File: src/rtl/mem_bus_pkg.sv
// -----------------------------------------------------------------------------
// mem_bus_pkg
// Shared definitions for the memory-bus arbiter slice: default widths, the
// first read-only (ROM) address and the arbiter FSM state type.
// -----------------------------------------------------------------------------
package mem_bus_pkg;

  localparam int ADDR_W_DEF   = 16;
  localparam int DATA_W_DEF   = 8;
  localparam int ROM_BASE_DEF = 256;
  localparam int ERR_CNT_W    = 8;

  typedef enum logic [1:0] {
    IDLE  = 2'd0,
    ISSUE = 2'd1,
    WAIT  = 2'd2,
    RESP  = 2'd3
  } arb_state_t;

endpackage

File: src/rtl/rr_arbiter.sv
// -----------------------------------------------------------------------------
// rr_arbiter
// Purely combinational round-robin picker. The request vector is rotated so
// that index ptr+1 lands at position 0. The lowest set bit is then chosen, and
// its position is mapped back to the original index.
//
// Ports:
//   req     in  N         request vector
//   ptr     in  clog2(N)  index of the last winner; search starts at ptr+1
//   gnt     out N         one-hot grant (all zero when no request)
//   gnt_idx out clog2(N)  binary index of the winner (0 when no request)
// -----------------------------------------------------------------------------
module rr_arbiter #(
  parameter int N = 2
) (
  input  logic [N-1:0]         req,
  input  logic [$clog2(N)-1:0] ptr,
  output logic [N-1:0]         gnt,
  output logic [$clog2(N)-1:0] gnt_idx
);

  localparam int IDX_W = $clog2(N);

  logic found;

  always_comb begin
    int src;
    gnt     = '0;
    gnt_idx = '0;
    found   = 1'b0;
    for (int k = 0; k < N; k++) begin
      // Rotated position k corresponds to original index (ptr + 1 + k) mod N.
      // Two subtractions cover ptr values that do not fit a non-power-of-2 N.
      src = int'(ptr) + 1 + k;
      if (src >= N) src = src - N;
      if (src >= N) src = src - N;
      if (!found && req[src]) begin
        found    = 1'b1;
        gnt[src] = 1'b1;
        gnt_idx  = IDX_W'(src);
      end
    end
  end

endmodule

File: src/rtl/mem_bus_arbiter.sv
// -----------------------------------------------------------------------------
// mem_bus_arbiter
// Shares one memory port between NUM_REQ requesters. Grants are issued
// round-robin, and only one transaction is in flight at a time.
// Read:  accept -> ISSUE (mem_read) -> WAIT -> RESP (rsp_valid, rsp_rdata).
// Write: accept -> ISSUE (mem_write) -> IDLE.
//
// Optional feature, macro MEM_ARB_ROM_GUARD_EN:
//   A write whose address is >= ROM_BASE still passes through ISSUE, but
//   mem_write is suppressed. rom_wr_err pulses for that cycle, and
//   rom_wr_err_cnt counts the event, saturating at 255.
//
// Ports:
//   clk, reset           clock, synchronous active-high reset
//   req_valid/req_write  per-requester valid and write flag
//   req_addr/req_wdata   packed per-requester address and write data
//   req_ready            one-hot accept (combinational, IDLE only)
//   rsp_valid            one-hot read-data-valid pulse
//   rsp_rdata            read data, shared by all requesters
//   mem_address/mem_wdata/mem_read/mem_write/mem_rdata  memory side
//   busy                 FSM not in IDLE
//   rom_wr_err, rom_wr_err_cnt  (MEM_ARB_ROM_GUARD_EN only)
// -----------------------------------------------------------------------------
module mem_bus_arbiter
  import mem_bus_pkg::*;
#(
  parameter int NUM_REQ  = 2,
  parameter int ADDR_W   = ADDR_W_DEF,
  parameter int DATA_W   = DATA_W_DEF,
  parameter int ROM_BASE = ROM_BASE_DEF
) (
  input  logic                      clk,
  input  logic                      reset,
  input  logic [NUM_REQ-1:0]        req_valid,
  input  logic [NUM_REQ-1:0]        req_write,
  input  logic [NUM_REQ*ADDR_W-1:0] req_addr,
  input  logic [NUM_REQ*DATA_W-1:0] req_wdata,
  output logic [NUM_REQ-1:0]        req_ready,
  output logic [NUM_REQ-1:0]        rsp_valid,
  output logic [DATA_W-1:0]         rsp_rdata,
  output logic [ADDR_W-1:0]         mem_address,
  output logic [DATA_W-1:0]         mem_wdata,
  output logic                      mem_read,
  output logic                      mem_write,
  input  logic [DATA_W-1:0]         mem_rdata,
  output logic                      busy
`ifdef MEM_ARB_ROM_GUARD_EN
  ,
  output logic                      rom_wr_err,
  output logic [ERR_CNT_W-1:0]      rom_wr_err_cnt
`endif
);

  localparam int IDX_W = $clog2(NUM_REQ);

  if (NUM_REQ < 2 || NUM_REQ > 8) begin : g_bad_num_req
    $error("mem_bus_arbiter: NUM_REQ must be in 2..8");
  end
  if (ROM_BASE < 0 || 64'(ROM_BASE) > (64'd1 << ADDR_W)) begin : g_bad_rom_base
    $error("mem_bus_arbiter: ROM_BASE outside the address space");
  end

  arb_state_t         state, state_next;
  logic [IDX_W-1:0]   rr_ptr;
  logic [IDX_W-1:0]   gnt_idx;
  logic [NUM_REQ-1:0] gnt;
  logic               accept;

  logic [IDX_W-1:0]   cap_idx;
  logic               cap_write;
  logic [ADDR_W-1:0]  cap_addr;
  logic [DATA_W-1:0]  cap_wdata;

  rr_arbiter #(.N(NUM_REQ)) u_rr_arbiter (
    .req     (req_valid),
    .ptr     (rr_ptr),
    .gnt     (gnt),
    .gnt_idx (gnt_idx)
  );

  // gnt is already a subset of req_valid, so no extra masking is needed.
  assign req_ready = (state == IDLE && !reset) ? gnt : '0;
  assign accept    = |req_ready;

  // The captured registers drive the memory port directly. They change only on
  // accept, so the address and data hold their last value outside ISSUE.
  assign mem_address = cap_addr;
  assign mem_wdata   = cap_wdata;
  assign busy        = (state != IDLE);

`ifdef MEM_ARB_ROM_GUARD_EN
  logic rom_hit;
  assign rom_hit = (cap_addr >= ADDR_W'(ROM_BASE));
`endif

  // NOTE: sequential state uses <= so every flop samples pre-edge values.
  always_ff @(posedge clk) begin
    if (reset) state <= IDLE;
    else       state <= state_next;
  end

  always_comb begin
    // NOTE: every output gets a default first so no path leaves it unassigned (no latch).
    state_next = state;
    mem_read   = 1'b0;
    mem_write  = 1'b0;
    rsp_valid  = '0;
`ifdef MEM_ARB_ROM_GUARD_EN
    rom_wr_err = 1'b0;
`endif
    case (state)
      IDLE: begin
        if (accept) state_next = ISSUE;
      end
      ISSUE: begin
        if (cap_write) begin
`ifdef MEM_ARB_ROM_GUARD_EN
          mem_write  = !rom_hit;
          rom_wr_err = rom_hit;
`else
          mem_write  = 1'b1;
`endif
          state_next = IDLE;
        end else begin
          mem_read   = 1'b1;
          state_next = WAIT;
        end
      end
      WAIT: begin
        state_next = RESP;
      end
      RESP: begin
        rsp_valid  = {{(NUM_REQ-1){1'b0}}, 1'b1} << cap_idx;
        state_next = IDLE;
      end
      default: state_next = IDLE;
    endcase
  end

  // Capture the winning request at accept and advance the round-robin pointer.
  always_ff @(posedge clk) begin
    if (reset) begin
      // NOTE: the capture registers are reset too, because they drive mem_address/mem_wdata directly.
      rr_ptr    <= IDX_W'(NUM_REQ - 1);
      cap_idx   <= '0;
      cap_write <= 1'b0;
      cap_addr  <= '0;
      cap_wdata <= '0;
    end else if (accept) begin
      rr_ptr    <= gnt_idx;
      cap_idx   <= gnt_idx;
      cap_write <= req_write[gnt_idx];
      cap_addr  <= req_addr[gnt_idx*ADDR_W +: ADDR_W];
      cap_wdata <= req_wdata[gnt_idx*DATA_W +: DATA_W];
    end
  end

  // The memory registers data_out at the ISSUE edge, so it is valid during WAIT.
  always_ff @(posedge clk) begin
    if (reset)              rsp_rdata <= '0;
    else if (state == WAIT) rsp_rdata <= mem_rdata;
  end

`ifdef MEM_ARB_ROM_GUARD_EN
  always_ff @(posedge clk) begin
    if (reset)
      rom_wr_err_cnt <= '0;
    else if (rom_wr_err && rom_wr_err_cnt != {ERR_CNT_W{1'b1}})
      rom_wr_err_cnt <= rom_wr_err_cnt + 1'b1;
  end
`endif

endmodule

File: config.mk
export PLATFORM = asap7
export DESIGN_NAME = mem_bus_arbiter
export DESIGN_NICKNAME = d
export VERILOG_FILES = /design/src/rtl/mem_bus_pkg.sv /design/src/rtl/rr_arbiter.sv /design/src/rtl/mem_bus_arbiter.sv
export SDC_FILE = /design/constraint.sdc
export NUM_CORES = 1
export LEC_CHECK = 0
export ABC_AREA = 0
export ABC_CLOCK_PERIOD_IN_PS = 280
export BUFFER_PORTS_ARGS = -buffer_cell BUFx2_ASAP7_75t_R
export CELL_PAD_IN_SITES_DETAIL_PLACEMENT = 0
export CELL_PAD_IN_SITES_GLOBAL_PLACEMENT = 1
export CORE_MARGIN = 1.2
export CORE_UTILIZATION = 38
export CORNER = BC
export CTS_CLUSTER_SIZE = 24
export DETAILED_ROUTE_END_ITERATION = 10
export PLACE_DENSITY = 0.9
export SLEW_MARGIN = 20
export SYNTH_ARGS = -nofsm -noshare
export SYNTH_HDL_FRONTEND = slang
export SYNTH_SLANG_ARGS = --single-unit
export TNS_END_PERCENT = 5
File: constraint.sdc
# times in ps, capacitances in fF
create_clock -name clk -period 280 [get_ports clk]
set_input_delay 14 -clock clk [delete_from_list [all_inputs] [get_ports clk]]
set_output_delay 14 -clock clk [all_outputs]
set_load 2 [all_outputs]
[Yosys cells after proc, flatten, opt, wreduce, memory -nomap -nowiden]
Index checks and enable logic that the tools add are counted.
Storage, ports and cells
  bits in registers: 37
Operators by class
  $add $sub $neg: 6
  magnitude comparators: 9
  equal/unequal tests: 4
  shifts and indexed selects: 3
  muxes and demuxes: 30
  bitwise logic cells: 1
  reduce and logical (&&, ||, !) cells: 9
Operator list (count)
  2-to-1 mux 32 bit: 4
  >= comparator 32 x 3 -> 1 bit (second input constant): 3
  subtractor 32 x 3 -> 32 bit (second input constant): 3
  >= comparator 32 x 1 -> 1 bit (second input constant): 2
  less-than comparator 32 x 3 -> 1 bit (second input constant): 2
  adder 32 x 2 -> 32 bit (second input constant): 1
  indexed part select 32 x 6 -> 16 bit: 1
  2-to-1 mux 1 bit: 17
  indexed part select 16 x 5 -> 8 bit: 1
  2-to-1 mux 2 bit: 6
  one-hot mux 2 bit (4 select lines): 1
  equality test 2 bit (second input constant): 2
  logical AND 1 bit: 4
  subtractor 2 x 2 -> 3 bit (second input constant): 1
  adder 1 x 1 -> 2 bit (second input constant): 1
  demux 1 bit (select 1 bit): 2
  equality test 2 x 1 -> 1 bit (second input constant): 1
  >= comparator 2 bit (second input constant): 1
  logical NOT 1 bit: 2
  logical NOT 2 bit: 1
  less-than comparator 1 x 2 -> 1 bit (second input constant): 1
  != test 2 bit (second input constant): 1
  OR 2 bit: 1
  nonzero test 2 bit: 1
  2 further kinds: 2

[Depth between registers and ports, before layout]
Gate-level depths: netlist of run 1.
  depth in word-level cells: 16
  depth in mapped cells: 6

[Cells and area by module]
Synthesis of run 1 repeated with hierarchy kept, for this count alone.
Second synthesis, totals
  cell total of the unflattened synthesis: 231
  area total of the unflattened synthesis: 27.542 um^2
Modules (own cells, without submodules)
  mem_bus_arbiter: times used 1, cells an instance 227, area an instance 27.192 um^2
  rr_arbiter: times used 1, cells an instance 4, area an instance 0.350 um^2

[Worst setup path after synthesis of run 1]
No wires, ideal clock.
  kind: register to register
  from: register state[1]
  to: register cap_write
  setup time: 10.1 ps
  arrival: 161.7 ps
  path slack: 108.2 ps
  stages on the path, launching flop included: 7
  cell sequence: DFFHQNx1 -> AND2x4 -> INVx3 -> OR3x2 -> BUFx3 -> AO21x1 -> OA211x2
Between the ends
  cells in the longest elaborated chain, start to end: 4
RTL lines
  start: declaration: line mem_bus_arbiter.sv:63  | arb_state_t state, state_next;
  start signal: assignment: line mem_bus_arbiter.sv:99  | else state <= state_next;
  logical NOT 2 bit: line mem_bus_arbiter.sv:82  | assign req_ready = (state == IDLE && !reset) ? gnt : '0;
  logical AND 1 bit: line mem_bus_arbiter.sv:82
  2-to-1 mux 2 bit: line mem_bus_arbiter.sv:82
  OR reduction 2 bit: line mem_bus_arbiter.sv:83  | assign accept = |req_ready;
  end signal: assignment: line mem_bus_arbiter.sv:152  | cap_write <= req_write[gnt_idx];
  end: declaration: line mem_bus_arbiter.sv:70  | logic cap_write;
Every way passes these cells.
A chain may end at the register's enable or synchronous reset.

[Worst setup path in the final report of run 1]
  from: register state[0]
  to: register cap_addr[13] (netlist: mem_address[13])
Between the ends
  cells in the longest elaborated chain, start to end: 4
RTL lines
  logical NOT 2 bit: line mem_bus_arbiter.sv:82
  logical AND 1 bit: line mem_bus_arbiter.sv:82
  2-to-1 mux 2 bit: line mem_bus_arbiter.sv:82
  OR reduction 2 bit: line mem_bus_arbiter.sv:83
  end signal: assignment: line mem_bus_arbiter.sv:153  | cap_addr <= req_addr[gnt_idx*ADDR_W +: ADDR_W];
  end: declaration: line mem_bus_arbiter.sv:71  | logic [ADDR_W-1:0] cap_addr;
Every way passes these cells.

==> results of run 1 <==
[layout make-up]
type / count / area [sq um] / share of cell area, %
clock buffer: 8 / 0.904 / 2.44
tap: 60 / 1.75 / 4.73
multi-input combinational: 138 / 13.3 / 36.0
timing repair buffer: 114 / 8.40 / 22.7
inverter: 41 / 1.82 / 4.93
sequential: 37 / 10.8 / 29.2
[where the power goes]
part | switching, uW | leakage, uW | internal (uW)
combinational | 69.3 | 0.0161 | 85.5
sequential | 14.8 | 0.00598 | 226
clock | 67.1 | 0.000718 | 76.8
[how the worst min path moves through the flow]
| stage | from | slack [ps] | to |
|---|---|---|---|
| detailed placement | reset | 28 | state[1] |
| finish | mem_rdata[1] | 6 | rsp_rdata[1] |
| global placement | reset | 28 | state[1] |
| floorplan | req_valid[0] | 24 | state[0] |
| CTS | mem_rdata[7] | 4 | rsp_rdata[7] |
| global route | mem_rdata[1] | 2 | rsp_rdata[1] |
[routing by layer]
layer	up-vias	global-route usage, %	wire, um
M1	962	-	-
M2	1082	13.6	239
M3	163	11.3	266
M4	71	2.93	63
M5	0	5.23	77
M6	0	0	0
M7	-	0	0
[cells in the mapped netlist]
| cell type | instances | area share (%) |
|---|---|---|
| OA21x2 | 2 | 0.75 |
| BUFx2 | 9 | 2.4 |
| NOR2x1 | 3 | 0.97 |
| BUFx4f | 1 | 0.43 |
| OA211x2 | 33 | 14 |
| BUFx3 | 4 | 1.3 |
| AOI21x1 | 2 | 0.86 |
| NAND2x1 | 28 | 9.1 |
| AO21x1 | 34 | 11 |
| OR3x2 | 1 | 0.38 |
| OR3x1 | 2 | 0.65 |
| INVx3 | 1 | 0.27 |
| INVx1 | 40 | 6.5 |
| AOI211x1 | 1 | 0.65 |
| OAI21x1 | 1 | 0.43 |
| DFFHQNx1 | 37 | 40 |
| AND3x1 | 4 | 1.3 |
| AND2x4 | 1 | 0.54 |
| AND2x2 | 26 | 8.4 |
[worst max-delay path: stages (launching register included)]
cell and delay [ps]:
DFFHQNx1 68, AND2x4 26, INVx3 7, OR3x2 25, BUFx6f 22, AO21x1 27, OA211x2 22
[registers in the layout (all words and copies together) (netlist names)]
signal,cells
mem_wdata,8
rsp_rdata,8
cap_write,1
mem_address,16
state,2
cap_idx,1
rr_ptr,1
[per-stage QoR]
step	setup slack [ps]	hold WS (ps)
after floorplan	108	23.6
after global placement	71.6	28.4
after detailed placement	70.0	28.1
after CTS	73.1	4.38
after global routing	63.0	2.45
final	54.6	5.77
[logic make-up (layout without fill, tap and decap cells)]
logic type,Yosys count,in the layout
AO/OA/AOI/OAI,73,73
AND/OR/NAND/NOR,65,65
flip-flops,37,37
buffers and inverters,55,163
[repair_timing]
action | CTS | global route
hold buffers | 12 | 0
setup buffers | 0 | 0
hold endpoints to repair | 12 | 0
resized for setup | 0 | 0
==> impl_summary.txt, run 1 <==
----------------------------------------------------
[Status]
  Result of the run ... completed

[Critical path]
  Reg2Reg Launch Point ... state[0]
  Critical path endpoint ... mem_address[13]
  Worst Path Required ... 317 ps
  Critical path fanouts, max ... 50
  Type of origin of the critical path ... register
  Worst R2R Path Depth ... 6
  Register-to-register path setup slack ... 55 ps
  Kind of end point of the critical path ... register
  Destination of the worst register-to-register timing path ... mem_address[13]
  Setup Crit Path Kind ... reg -> reg
  Arrival time at the worst endpoint ... 262 ps
  Crit path launch ... state[0]

[Clocking]
  Clock latency on the worst-skew pair ... 39 ps
  CTS Root Cell ... BUFx2
  CTS tree ... built
  H-tree depth reported by CTS ... 2
  Maximum count of clock buffers along a single path ... 2
  CTS sink count ... 37
  Worst-path clk slew ... 26 ps
  Number of CTS-inserted buffers ... 5

[Finish]
  Highest-count cells in the layout ignoring fill and taps ... BUFx2 (118), INVx1 (40), DFFHQNx1 (37), AO21x1 (34), OA211x2 (33)
  Synthesis-to-finish area growth ... 36.7%
  Post-route standard cell area excluding fillers ... 37.0 sq um
  # diodes ... 0
  Final design utilization ... 54.5%
  Most common library cell in the layout ignoring fill and taps ... BUFx2
  Number of fill cells in the layout ... 401
  Fraction of final layout cells with drive strength greater than 1 ... 55.0%
  Final Instance Count excl. Fillers ... 398
  Nets ... 399

[Logic synthesis]
  Synthesis Warnings ... 1
  Simple-gate share of the synthesized area ... 21.3%
  Syn Inst Count ... 230
  Count of state elements after synthesis ... 37
  Summed instance area of the synthesized netlist ... 27.0 sq um
  Share of the synthesized netlist area taken by xor and xnor gates ... 0%
  Main combinational cell family by area after synthesis ... compound AO/OA/AOI/OAI gates
  Total nets after synthesis ... 292
  Adder-Cell Fraction of Synth Area ... 0%
  Compound-cell area share of the yosys netlist ... 27.9%
  Post-synthesis cell type count ... 19
  Post-synthesis area per instance ... 0.118 sq um
  Sequential fraction of the synthesis area ... 39.9%

[Placed design]
  Number of buffer cells added on primary ports ... 100
  Post-DP HPWL ... 496 um
  Total placed instance area ... 35.2 sq um
  Last weighted congestion value of the routability-driven placer ... 0.563
  Number of placed instances with taps included ... 378

[Global route]
  Total grt overflow ... 0
  Largest net degree at the start of global routing ... 51
  Via count of the first global-routing pass ... 2288
  Overall fraction of global-route tracks in use ... 6.65%
  Global-route wire length before repair ... 1030 um

[Timing]
  FMAX ... 4.44 GHz
  RSZ-0062 raised after global routing ... false
  Total Neg Setup Slack ... 0 ps
  Slew at the pin with the worst max-slew slack ... 136 ps
  Hold Fails Final Rpt ... 0
  Setup violators final ... 0
  Relative slew margins ... 57.5%
  Worst-case clock skew ... 3.80 ps
  Final period utilization ... 80.5%
  Final Max Slew Viols ... 0
  Tmin final ... 225 ps

[Min path]
  Hold depth ... 3
  Worst Hold Class ... in -> reg

[Die]
  Die Height ... 10.8 um
  Die Outline Area ... 117 sq um
  Ports placed on the boundary ... 101
  Row Count ... 30
  Horizontal die dimension ... 10.8 um
  Core region area ... 67.8 sq um
  Starting Density ... 39.9%

[Pwr]
  P_leak ... 0.0228 uW
  Worst vdd rail ir drop ... 3580 uV
  Total Power Consumption ... 540 uW
  PwrDens ... 14600 nW/um^2

[Drt]
  Routed wire length ... 647 um
  Detailed-route DRC error count ... 0
  Mean routed wirelength per cell ... 1.63 um
  Total number of vias ... 2278
  Detailed Route Iter0 Violations ... 75
  Number of routed nets with antenna violations ... 0
  Number of iterations in the first detailed-routing pass ... 3
  Detailed-route vias per instance ... 5.72

[Job]
  Max-cap violations ... 0

----------------------------------------------------
No activity file was read; power rests on OpenSTA's default activity.
==> run 2: changes to the inputs <==
--- a/config.mk
+++ b/config.mk
@@ -5,17 +5,17 @@
 export SDC_FILE = /design/constraint.sdc
 export NUM_CORES = 1
 export LEC_CHECK = 0
-export ABC_AREA = 0
-export ABC_CLOCK_PERIOD_IN_PS = 280
+export ABC_AREA = 1
+export ABC_CLOCK_PERIOD_IN_PS = 200
 export BUFFER_PORTS_ARGS = -buffer_cell BUFx2_ASAP7_75t_R
 export CELL_PAD_IN_SITES_DETAIL_PLACEMENT = 0
 export CELL_PAD_IN_SITES_GLOBAL_PLACEMENT = 1
 export CORE_MARGIN = 1.2
-export CORE_UTILIZATION = 38
+export CORE_UTILIZATION = 33
 export CORNER = BC
 export CTS_CLUSTER_SIZE = 24
 export DETAILED_ROUTE_END_ITERATION = 10
-export PLACE_DENSITY = 0.9
+export PLACE_DENSITY = 0.81
 export SLEW_MARGIN = 20
 export SYNTH_ARGS = -nofsm -noshare
 export SYNTH_HDL_FRONTEND = slang
==> constraint.sdc (replaced) <==
# times in ps, capacitances in fF
create_clock -name clk -period 200 [get_ports clk]
set_input_delay 10 -clock clk [delete_from_list [all_inputs] [get_ports clk]]
set_output_delay 10 -clock clk [all_outputs]
set_load 2 [all_outputs]
==> impl_summary.txt, run 2 <==
----------------------------------------------------
[Critical path]
  Slowest CP cell ... DFFHQNx1
  Worst R2R Path Depth ... 8 (+2)
  Type of origin of the critical path ... register
  Delay-heaviest family, CP ... flip-flops
  Kind of end point of the critical path ... output port
  Worst Path Required ... 190 ps (-127 ps)
  Arrival time at the worst endpoint ... 175 ps (-87 ps)
  Cells along the critical path ... OAI21x1 -> BUFx3 -> NOR2x1 -> BUFx2
  Setup Crit Path Kind ... reg -> out
  Buffers & Inverters on Critical Path ... 2 (unchanged)
  Instance count on the critical path ... 4 (-2)
  Critical path fanouts, max ... 11 (-78%)
  Max stage delay on crit path ... 51 ps (-17 ps)

[Pwr]
  Switching pwr ... 275 uW (+82%)
  Fraction of power spent switching nets ... 32.9% (+4.9 points)
  Combinational group share of total power ... 37.1% (+8.4 points)
  Cell Int Power ... 560 uW (+44%)
  Clock group share of total power ... 22.3% (-4.4 points)
  Worst vdd rail ir drop ... 4220 uV (+18%)
  P_leak ... 0.0273 uW (+20%)
  Register share of total power ... 40.6% (-4.1 points)
  PwrDens ... 18200 nW/um^2 (+25%)

[Finish]
  Final Instance Count excl. Fillers ... 515 (+29%)
  Final design utilization ... 49.8% (-4.7 points)
  # diodes ... 0 (unchanged)
  Highest-count cells in the layout ignoring fill and taps ... BUFx2 (165), NAND2x1 (78), NOR2x1 (54), INVx1 (41), DFFHQNx1 (37)
  Sequential Area ... 10.8 sq um (unchanged)
  Most common library cell in the layout ignoring fill and taps ... BUFx2
  Number of fill cells in the layout ... 535 (+33%)
  Nets ... 506 (+27%)
  Synthesis-to-finish area growth ... 45.2%
  Fraction of final layout cells with drive strength greater than 1 ... 44.5% (-11 points)
  Flip-flop count of the largest register after layout ... 16 (unchanged)
  Multi-input gate area in the final layout ... 17.7 sq um (+33%)

[Logic synthesis]
  Post-synthesis area per instance ... 0.113 sq um (-3.9%)
  Synth cell count leaders ... NAND2x1 (78), NOR2x1 (54), INVx1 (41)
  Adder-Cell Fraction of Synth Area ... 0% (unchanged)
  Sequential fraction of the synthesis area ... 34.2% (-5.7 points)
  Fraction of registers with async set or reset after synthesis ... 0% (unchanged)
  Yosys top cell by area ... DFFHQNx1
  Top cells by area, synth ... DFFHQNx1 (34%), NAND2x1 (22%), NOR2x1 (15%), OAI21x1 (11%), OA21x2 (5.8%)
  Post-synthesis cell type count ... 16 (-3)
  Compound-cell area share of the yosys netlist ... 17.8% (-10 points)
  Share of the synthesized netlist area taken by xor and xnor gates ... 0% (unchanged)
  Synthesis Warnings ... 1 (unchanged)
  Simple-gate share of the synthesized area ... 38.2% (+17 points)
  Most used standard cell by instance count after synthesis ... NAND2x1
  Count of state elements after synthesis ... 37 (unchanged)
  Proportion of netlist area held by the largest area contributor ... 34.2% (-5.7 points)
  Total nets after synthesis ... 341 (+17%)
  Main combinational cell family by area after synthesis ... simple AND/OR/NAND/NOR gates
  Summed instance area of the synthesized netlist ... 31.5 sq um (+17%)
  Syn Inst Count ... 279 (+21%)
  Most used DFF post-synth ... DFFHQNx1

[Min path]
  Worst Hold Class ... in -> reg
  Hold depth ... 4 (+1)

[Timing]
  Worst hold margin ... 2.65 ps (-3.12 ps)
  Setup violators final ... 0 (unchanged)
  FMAX ... 5.40 GHz
  Total Neg Setup Slack ... 0 ps (unchanged)
  Slew at the pin with the worst max-slew slack ... 118 ps (-18.3 ps)
  Hold Fails Final Rpt ... 0 (unchanged)
  Relative slew margins ... 63.2% (+5.7 points)
  Worst-case clock skew ... 3.45 ps (-0.350 ps)
  RSZ-0062 raised after global routing ... false
  Tmin final ... 185 ps
  Final period utilization ... 92.7%
  Final Max Slew Viols ... 0 (unchanged)

[Die]
  Die Height ... 12.2 um (+12%)
  Core region area ... 91.9 sq um (+35%)
  Ports placed on the boundary ... 101 (unchanged)
  Starting Density ... 34.3% (-5.6 points)
  Die Outline Area ... 148 sq um (+26%)
  Row Count ... 35 (+17%)
  Horizontal die dimension ... 12.2 um (+12%)

[Status]
  Result of the run ... completed

[Drt]
  Detailed-route DRC error count ... 0 (unchanged)
  Mean routed wirelength per cell ... 1.32 um (-19%)
  Routed wire length ... 682 um (+5.4%)
  Detailed-route vias per instance ... 5.07 (-11%)
  Detailed Route Iter0 Violations ... 31 (-59%)
  Number of iterations in the first detailed-routing pass ... 2 (-1)
  Total number of vias ... 2609 (+15%)
  Number of routed nets with antenna violations ... 0 (unchanged)

[Placed design]
  Last weighted congestion value of the routability-driven placer ... 0.521 (-7.5%)
  Number of placed instances with taps included ... 447 (+18%)
  Post-DP HPWL ... 540 um (+8.9%)
  Number of buffer cells added on primary ports ... 100 (unchanged)

[Clocking]
  Number of setup buffers added after CTS ... 0 (unchanged)
  Clock latency on the worst-skew pair ... 39 ps (about the same)
  Number of hold buffers added after CTS ... 60 (+48)
  CTS tree ... built
  Worst-path clk slew ... 26 ps (about the same)
  CTS Root Cell ... BUFx2
  # resized after CTS ... 0 (unchanged)
  Maximum count of clock buffers along a single path ... 2 (unchanged)
  Number of CTS-inserted buffers ... 5 (unchanged)
  H-tree depth reported by CTS ... 2 (unchanged)
  CTS sink count ... 37 (unchanged)

[Global route]
  Total grt overflow ... 0 (unchanged)
  Global-route wire length before repair ... 1130 um (+9.1%)
  Overall fraction of global-route tracks in use ... 5.79% (-0.86 points)
  Largest net degree at the start of global routing ... 36 (-29%)
  Via count of the first global-routing pass ... 2678 (+17%)

[Job]
  Max-cap violations ... 0 (unchanged)

----------------------------------------------------
## run 2: routing by layer
| layer | wire, um | GRT usage [%] |
|---|---|---|
| M7 | 0 | 0 |
| M2 | 223 | 10.2 |
| M3 | 314 | 11.6 |
| M5 | 68 | 3.54 |
| M4 | 76 | 3.17 |
| M6 | 0 | 0 |
## run 2: power by group through the flow
stage | combinational (uW) | sequential [uW] | clock [uW]
2_1_floorplan | 199 | 349 | 0
3_3_place_gp | 278 | 350 | 0
3_5_place_dp | 280 | 350 | 0
4_1_cts | 314 | 339 | 190
5_1_grt | 327 | 341 | 197
6_report | 309 | 339 | 186
## run 2: worst paths after layout
kind	from	to	slack, ps
hold reg to reg	rr_ptr	rr_ptr	43
setup reg to reg	rr_ptr	mem_address[6]	21
hold / removal	req_valid[0]	rr_ptr	3
setup / recovery	rr_ptr	req_ready[1]	15
## run 2: cells by family after synthesis
group           count (synthesis)
compound gates                 50
buf+inv                        55
flops                          37
simple gates                  137
## run 2: final cells by class
cell class	instances	area share (%)
Timing Repair Buffer	170	27.4
Clock buffer	8	1.82
Tap cell	70	4.46
Sequential cell	37	23.6
Inverter	43	4.20
Multi-Input combinational cell	187	38.6
## run 2: through the flow
stage	power [uW]	instance area [sq um]	worst slack, ps
final	835	45.8	14.6
after floorplan	548	31.5	27.7
after detailed placement	630	40.6	32.3
after global placement	628	40.6	34.1
after CTS	843	45.8	13.2
after global routing	865	45.8	6.14
## run 2: worst register-to-register path: stages (launching register included)
cell	delay, ps
DFFHQNx1	52
INVx2	11
AOI21x1	16
BUFx3	32
NAND2x1	19
NAND2x1	9
BUFx2	14
NOR2x1	8
NOR2x1	10
